**config.mk**
```make
export PLATFORM = asap7
export DESIGN_NAME = ram_step_tester
export DESIGN_NICKNAME = d
export VERILOG_FILES = /design/src/rtl/ram_step_tester_pkg.sv /design/src/rtl/ram_step_tester_spram.sv /design/src/rtl/ram_step_tester.sv
export SDC_FILE = /design/constraint.sdc
export NUM_CORES = 1
export LEC_CHECK = 0
export ABC_AREA = 1
export BUFFER_PORTS_ARGS = -buffer_cell BUFx2_ASAP7_75t_R
export CORE_UTILIZATION = 50
export CORNER = TC
export CTS_BUF_LIST = BUFx8_ASAP7_75t_R
export CTS_CLUSTER_SIZE = 20
export DETAILED_ROUTE_END_ITERATION = 10
export PLACE_DENSITY_LB_ADDON = 0.1
export SLEW_MARGIN = 20
export SYNTH_ARGS = -nofsm -noshare
export SYNTH_HDL_FRONTEND = slang
export SYNTH_SLANG_ARGS = --single-unit
```
**constraint.sdc**
```tcl
# times in ps, capacitances in fF
create_clock -name clk -period 480 [get_ports clk]
set_input_delay 0 -clock clk [delete_from_list [all_inputs] [get_ports clk]]
set_output_delay 0 -clock clk [all_outputs]
set_load 2 [all_outputs]
```
**src/rtl/ram_step_tester_pkg.sv**
```systemverilog
// Shared definitions for the step-paced RAM tester: FSM states and the test pattern.
package ram_step_tester_pkg;

    typedef enum logic [2:0] {
        ST_IDLE     = 3'd0,
        ST_WRITE    = 3'd1,
        ST_READ_REQ = 3'd2,
        ST_READ_CHK = 3'd3,
        ST_DONE     = 3'd4
    } state_t;

    // Expected word at an address; callers truncate to their data width.
    function automatic logic [31:0] pattern_word(input logic [31:0] addr,
                                                 input logic [31:0] seed);
        return addr ^ seed;
    endfunction

endpackage

```
**src/rtl/ram_step_tester_spram.sv**
```systemverilog
// Single-port synchronous RAM with registered read (1-cycle latency); array is not reset.
module spram #(
    parameter int unsigned ADDR_W = 4,
    parameter int unsigned DATA_W = 8
) (
    input  logic              clk,
    input  logic              we,
    input  logic [ADDR_W-1:0] addr,
    input  logic [DATA_W-1:0] wdata,
    output logic [DATA_W-1:0] rdata
);

    logic [DATA_W-1:0] mem [2**ADDR_W];

    always_ff @(posedge clk) begin
        if (we)
            mem[addr] <= wdata;
        rdata <= mem[addr];
    end

endmodule

```
**src/rtl/ram_step_tester.sv**
```systemverilog
// Step-paced RAM tester: writes a seeded pattern to every word, reads back and counts mismatches.
module ram_step_tester
    import ram_step_tester_pkg::*;
#(
    parameter int unsigned       ADDR_W = 4,
    parameter int unsigned       DATA_W = 8,
    parameter logic [DATA_W-1:0] SEED   = 'hA5
) (
    input  logic              clk,
    input  logic              reset,
    input  logic              step,
    input  logic              start,
    input  logic              inject,
    output logic [ADDR_W-1:0] led_addr,
    output logic [DATA_W-1:0] led_data,
    output logic              busy,
    output logic              done,
    output logic              error,
    output logic [ADDR_W:0]   err_count
);

    localparam logic [ADDR_W-1:0] ADDR_MAX = '1;

    state_t            state;
    logic [ADDR_W-1:0] addr;
    logic [DATA_W-1:0] pattern;
    logic [DATA_W-1:0] wdata;
    logic [DATA_W-1:0] rdata;
    logic              we;

    always_comb begin
        pattern = DATA_W'(pattern_word(32'(addr), 32'(SEED)));
        wdata   = pattern ^ {{(DATA_W-1){1'b0}}, inject};
        we      = (state == ST_WRITE) && step;
    end

    // The RAM reads addr every cycle; addr is held from READ_REQ into READ_CHK.
    spram #(
        .ADDR_W(ADDR_W),
        .DATA_W(DATA_W)
    ) u_ram (
        .clk  (clk),
        .we   (we),
        .addr (addr),
        .wdata(wdata),
        .rdata(rdata)
    );

    always_ff @(posedge clk) begin
        if (reset) begin
            state     <= ST_IDLE;
            addr      <= '0;
            led_addr  <= '0;
            led_data  <= '0;
            busy      <= 1'b0;
            done      <= 1'b0;
            error     <= 1'b0;
            err_count <= '0;
        end else begin
            case (state)
                ST_IDLE, ST_DONE: begin
                    if (start) begin
                        addr      <= '0;
                        error     <= 1'b0;
                        err_count <= '0;
                        busy      <= 1'b1;
                        done      <= 1'b0;
                        state     <= ST_WRITE;
                    end
                end
                ST_WRITE: begin
                    if (step) begin
                        led_addr <= addr;
                        led_data <= wdata;
                        if (addr == ADDR_MAX) begin
                            addr  <= '0;
                            state <= ST_READ_REQ;
                        end else begin
                            addr <= addr + 1'b1;
                        end
                    end
                end
                ST_READ_REQ: begin
                    if (step)
                        state <= ST_READ_CHK;
                end
                ST_READ_CHK: begin
                    led_addr <= addr;
                    led_data <= rdata;
                    if (rdata != pattern) begin
                        error     <= 1'b1;
                        err_count <= err_count + 1'b1;
                    end
                    if (addr == ADDR_MAX) begin
                        busy  <= 1'b0;
                        done  <= 1'b1;
                        state <= ST_DONE;
                    end else begin
                        addr  <= addr + 1'b1;
                        state <= ST_READ_REQ;
                    end
                end
                default: begin
                    busy  <= 1'b0;
                    done  <= 1'b0;
                    state <= ST_IDLE;
                end
            endcase
        end
    end

endmodule

```
==> metrics.txt, run 1 <==
Pwr Total 0.679 mW; share of cells above drive strength 1 0.209; Die Area 182 um2; GR Overflow Total 0; peak supply drop 3.06 mV; CTS tree built; worst skew pair latency 55 ps; Clock Sinks 92; M4 WL post-DR 53 um; final hold slack 5.08 ps; vias in the first global route 3,647; Initial Util 0.507; maxcap violations 0; overall routing resource usage 0.0766; outcome complete, no violations; Final setup viols 0; post-route setup TNS 0 ps; DRC viols 0; register area share after synthesis 0.407; IO Count 25; WL final 1030 um; multi-input logic area 31.5 um2; CTS Buf Count 9; Core Rows 42; Data arrival, critical path 390 ps; IO buf count 22; post-detail-place hpwl 768 um; leakage power 64.9 nW; routed wl M3 504 um; Max clock buf depth 2; Antenna Violating Nets Remaining 0; crit path capture state[1]; prevailing post-synth register cell DFFHQNx1; Layout Nets 521; global-route wire length before repair 1740 um; Die Ht 13.5 um; most common cell after layout, fill and taps aside INVx1; crit end category flop; Clock Skew 3.63 ps; DRT iter0 DRCs 23; Slew HR 0.592; Worst Path Required 523 ps; R2R depth 7; Syn. warnings 1; cts-stage hold buffer count 3; Initial DRT Pass Iterations 2; vias 3,750; Pwr Density 9740 nW/um2; Setup crit start kind flop; Fmax 2880 MHz; Reg-to-Reg Start addr[1]; Area growth syn-to-layout 5.82%; CTS H-Tree Depth 3; GPL Wtd Cong 0.529; Synth Instances 501; min Tclk post-route 347 ps; reg2reg setup slack 133 ps; Tcrit/Tclk final 0.723; largest net degree at the start of global routing 21; Synth Register Bits 92; Register Area 26.8 um2; dpl cells 586; detail-routed net length per standard cell 1.71 um; fillers 728; Post-CTS Setup Bufs 0; Async SR Flop Fraction 0; Root Buffer Master BUFx8; count of non-filler cells in the finished layout 605; area of the core 130 um2; Final Hold Fails 0; M2 WL 449 um; Syn Std Cell Area 65.8 um2; largest fanout on the critical path 20; Critical Path Start addr[1]; worst slew pin tran 131 ps; Setup CP Type reg -> reg; clk slew on worst S/H paths 17 ps; syn avg cell area 0.131 um2; RSZ-0062 raised after global routing false; Hold Path Class in -> reg; commonest non-fill, non-tap cells in the layout 95 x INVx1, 92 x DFFHQNx1, 44 x NAND2x1, 40 x NOR2x1, 34 x AOI21x1; RR Endpoint state[1]; CTS resizes 0; library cells used by synthesis 34; Slew Limit Fails 0; vias per cell 6.20; die width 13.5 um; diode count 0
[sequential cells by signal, summed over array words and instances (netlist names)]
signal / cells
u_ram.rdata: 4
err_count: 5
busy: 1
led_addr: 4
done: 1
error: 1
state: 3
led_data: 5
u_ram.mem: 64
addr: 4
[how the worst min path moves through the flow]
stage | from | slack (ps) | cells after the start | end
after floorplan | step | 16 | 2 | state[1]
after global placement | step | 48 | 3 | state[1]
after detailed placement | step | 47 | 3 | state[1]
after CTS | reset | 5 | 3 | done
after global routing | reset | 7 | 3 | state[0]
final | reset | 5 | 3 | state[2]
[per-stage QoR]
step	setup WS, ps	utilization	instance area, um2
final	133	0.537	69.7
after global routing	121	0.537	69.7
after CTS	133	0.537	69.7
after detailed placement	139	0.518	67.2
after global placement	142	0.518	67.2
after floorplan	234	-	65.9
[worst max-delay path, stage by stage (launching register included)]
cell	delay (ps)
DFFHQNx1	102
NOR2x2	84
NAND2x2	47
NAND2x1	18
NAND3x1	30
NAND3x1	16
AOI21x1	12
BUFx2	22
[logic make-up after synthesis]
kind of cell              share of synthesized area
DFF                                           0.407
xor gates and xnor gates                     0.0268
AOI/OAI and AO/OA                             0.246
other                                      0.000664
and+or+nand+nor                               0.206
buffers and inverters                         0.114
[cell type report]
class | instances | area share
clock buffer | 11 | 0.0276
multi-input combinational | 283 | 0.452
sequential | 92 | 0.385
tie | 2 | 0.00126
tap | 84 | 0.0352
timing repair buffer | 25 | 0.0262
clock inverter | 5 | 0.00481
inverter | 103 | 0.0682
[power breakdown]
group / internal (mW) / switching, mW / leakage, nW
Combinational: 0.0845 / 0.142 / 41.9
Clock: 0.0812 / 0.0776 / 2.96
Sequential: 0.273 / 0.0207 / 20.0
[routing by layer]
layer  global-route usage  vias to the layer above  share of wire
M4                 0.0194                       21          0.051
M1                      -                     1608              -
M6                      0                        0              0
M3                  0.150                      115           0.49
M7                      0                        -              0
M5                 0.0270                        2          0.025
M2                  0.178                     2004           0.43
[cell usage after synthesis (7+ instances only)]
cell type / number / area [um2]
NAND2x1: 44 / 3.85
AO21x1: 23 / 2.01
NOR2x2: 9 / 1.31
NOR2x1: 40 / 3.50
INVx2: 7 / 0.408
OA21x2: 10 / 1.02
AND2x2: 11 / 0.962
INVx1: 93 / 4.07
OAI21x1: 28 / 3.27
AOI21x1: 34 / 3.97
AND2x4: 8 / 1.17
DFFHQNx1: 92 / 26.8
AOI22x1: 32 / 4.67
Power figures use the tool's default switching activity.
==> inputs of run 2 (changes only) <==
Clock period 480 ps to 290 ps, I/O delays scaled along.
==> run 2 against run 1 <==
Against the previous run:
- die area did not move
- maximum frequency rose by 31%
- sequential cell count did not move
- final cell count rose by 3.5%
- combinational power rose by 78%
- power rose by 68%
- via count rose by 3.1%
- clock power rose by 58%
- wire length rose by 1.9%
- final area rose by 2.7%
==> metrics.txt, run 2 (synthesis results as in run 1) <==
most common cell after layout, fill and taps aside INVx1; dpl cells 608 (+3.8%); Slew HR 0.676 (+0.0840); Layout Nets 543 (+4.2%); min Tclk post-route 266 ps (-81.3 ps); RSZ-0062 raised after global routing false; Area growth syn-to-layout 8.68%; commonest non-fill, non-tap cells in the layout 94 x INVx1, 92 x DFFHQNx1, 44 x NAND2x1, 40 x NOR2x1, 34 x AOI21x1; grt M3 use 0.155 (+0.00479); vias 3,868 (+3.1%); diode count 0 (unchanged); clk slew on worst S/H paths 17 ps (about the same); Reg-to-Reg Start addr[1]; Antenna Violating Nets Remaining 0 (unchanged); Worst Path Required 333 ps (-191 ps); crit end category flop; cts-stage hold buffer count 3 (unchanged); CTS tree built; worst slew pin tran 104 ps (-26.9 ps); slowest CP cell DFFHQNx1; IO buf count 22 (unchanged); Final Hold Fails 0 (unchanged); outcome complete, no violations; crit path buf inv count 2 (+1); CTS Buf Count 9 (unchanged); maxcap violations 0 (unchanged); leakage power 68.9 nW (+6.2%); Clock Sinks 92 (unchanged); WL final 1050 um (+1.9%); RR Endpoint state[1]; Initial DRT Pass Iterations 2 (unchanged); Core Rows 42 (unchanged); Slew Limit Fails 0 (unchanged); Clock Skew 3.00 ps (-0.633 ps); IO Count 25 (unchanged); detail-routed net length per standard cell 1.68 um (-1.5%); CTS resizes 0 (unchanged); Max clock buf depth 2 (unchanged); count of non-filler cells in the finished layout 626 (+3.5%); HP Start reset; Tcrit/Tclk final 0.917 (+0.193); global-route wire length before repair 1770 um (+1.3%); Root Buffer Master BUFx8; peak supply drop 5.68 mV (+86%); area of the core 130 um2 (unchanged); GR Util M4 0.0179 (-0.00155); vias per cell 6.18 (-0.31%); reg2reg setup slack 24 ps (-109 ps); Cell Chain, Critical Path BUFx3 -> NOR2x2 -> NAND2x2 -> NAND2x1 -> NAND3x1 -> NAND3x1 -> AOI21x1 -> BUFx2; DRC viols 0 (unchanged); post-route setup TNS 0 ps (unchanged); Post-CTS Setup Bufs 0 (unchanged); final hold slack 6.03 ps (+0.951 ps); largest net degree at the start of global routing 18 (-14%); worst skew pair latency 55 ps (about the same); Data arrival, critical path 309 ps (-82 ps); overall routing resource usage 0.0766 (about the same); post-detail-place hpwl 815 um (+6.2%); Pwr Density 15,900 nW/um2 (+63%); CP max stage delay 51 ps (-51 ps); Hold Path Class in -> reg; GR Overflow Total 0 (unchanged); vias in the first global route 3,742 (+2.6%); CP most frequent cell NAND3x1; share of cells above drive strength 1 0.242 (+0.0325); Die Area 182 um2 (unchanged); biggest regs u_ram.mem (64), err_count (5), led_data (5); Top reg by flops u_ram.mem; max reg flops 64 (unchanged); Setup crit start kind flop; Final setup viols 0 (unchanged); GPL Wtd Cong 0.530 (+0.25%); delay-heaviest family, CP simple AND/OR/NAND/NOR gates; Top Usage Layer GRT M2; fillers 685 (-5.9%); M2 Use GR 0.176 (-0.00228); Setup CP Type reg -> reg; Fmax 3760 MHz (+31%); R2R depth 8 (+1); Hold Path Depth 3 (unchanged); die width 13.5 um (unchanged); Worst Hold Endpoint state[0]; DRT iter0 DRCs 54 (+130%); CTS H-Tree Depth 3 (unchanged); largest fanout on the critical path 8 (-60%); Initial Util 0.507 (unchanged); Die Ht 13.5 um (unchanged)
==> run 2: changes by cell type in the layout (fill, tap and decap cells not counted), sizes merged <==
cell,delta
BUF,+21
==> run 2: through the flow <==
step	utilization	setup WS [ps]	instance area [um2]	total power, mW
2_1_floorplan	-	44.1	65.9	0.848
3_3_place_gp	0.533	33.8	69.2	0.896
3_5_place_dp	0.533	30.0	69.2	0.898
4_1_cts	0.551	24.6	71.6	1.14
5_1_grt	0.551	12.1	71.6	1.18
6_report	0.551	24.2	71.6	1.14
==> run 2: final cells by class <==
| class | count | area [um2] | area share |
|---|---|---|---|
| clock buffers | 10 | 1.75 | 0.0244 |
| clock inverters | 5 | 0.350 | 0.00489 |
| multi-input cells | 283 | 31.5 | 0.440 |
| repair buffers | 47 | 3.86 | 0.0540 |
| well taps | 84 | 2.45 | 0.0342 |
| tie cells | 2 | 0.0875 | 0.00122 |
| inverters | 103 | 4.75 | 0.0664 |
| flip-flops and latches | 92 | 26.8 | 0.375 |
==> run 2: power breakdown <==
| part | internal (mW) | leakage, nW | total (mW) | switching (mW) |
|---|---|---|---|---|
| Combinational | 0.159 | 46.2 | 0.403 | 0.245 |
| Clock | 0.124 | 2.75 | 0.252 | 0.128 |
| Sequential | 0.452 | 20.0 | 0.482 | 0.0302 |
| Total | 0.734 | 68.9 | 1.14 | 0.403 |
==> run 2: how the worst max path moves through the flow <==
stage / start / endpoint / slack [ps] / cells after the start
2_1_floorplan: state[0] / u_ram.mem[13][0] / 44 / 7
3_3_place_gp: addr[0] / u_ram.mem[6][0] / 34 / 8
3_5_place_dp: addr[0] / u_ram.mem[6][0] / 30 / 8
4_1_cts: addr[1] / state[1] / 25 / 8
5_1_grt: addr[1] / state[1] / 12 / 8
6_report: addr[1] / state[1] / 24 / 8
==> run 2: worst register-to-register path: stages (launching register included) <==
cell and delay (ps):
DFFHQNx1 51, BUFx3 34, NOR2x2 37, NAND2x2 34
NAND2x1 17, NAND3x1 29, NAND3x1 17, AOI21x1 13
BUFx2 22
==> run 2: metal layers <==
metal | vias to the layer above | wire (um)
M5 | 0 | 25
M4 | 24 | 50
M7 | - | 0
M2 | 2084 | 451
M1 | 1651 | -
M3 | 109 | 526
M6 | 0 | 0
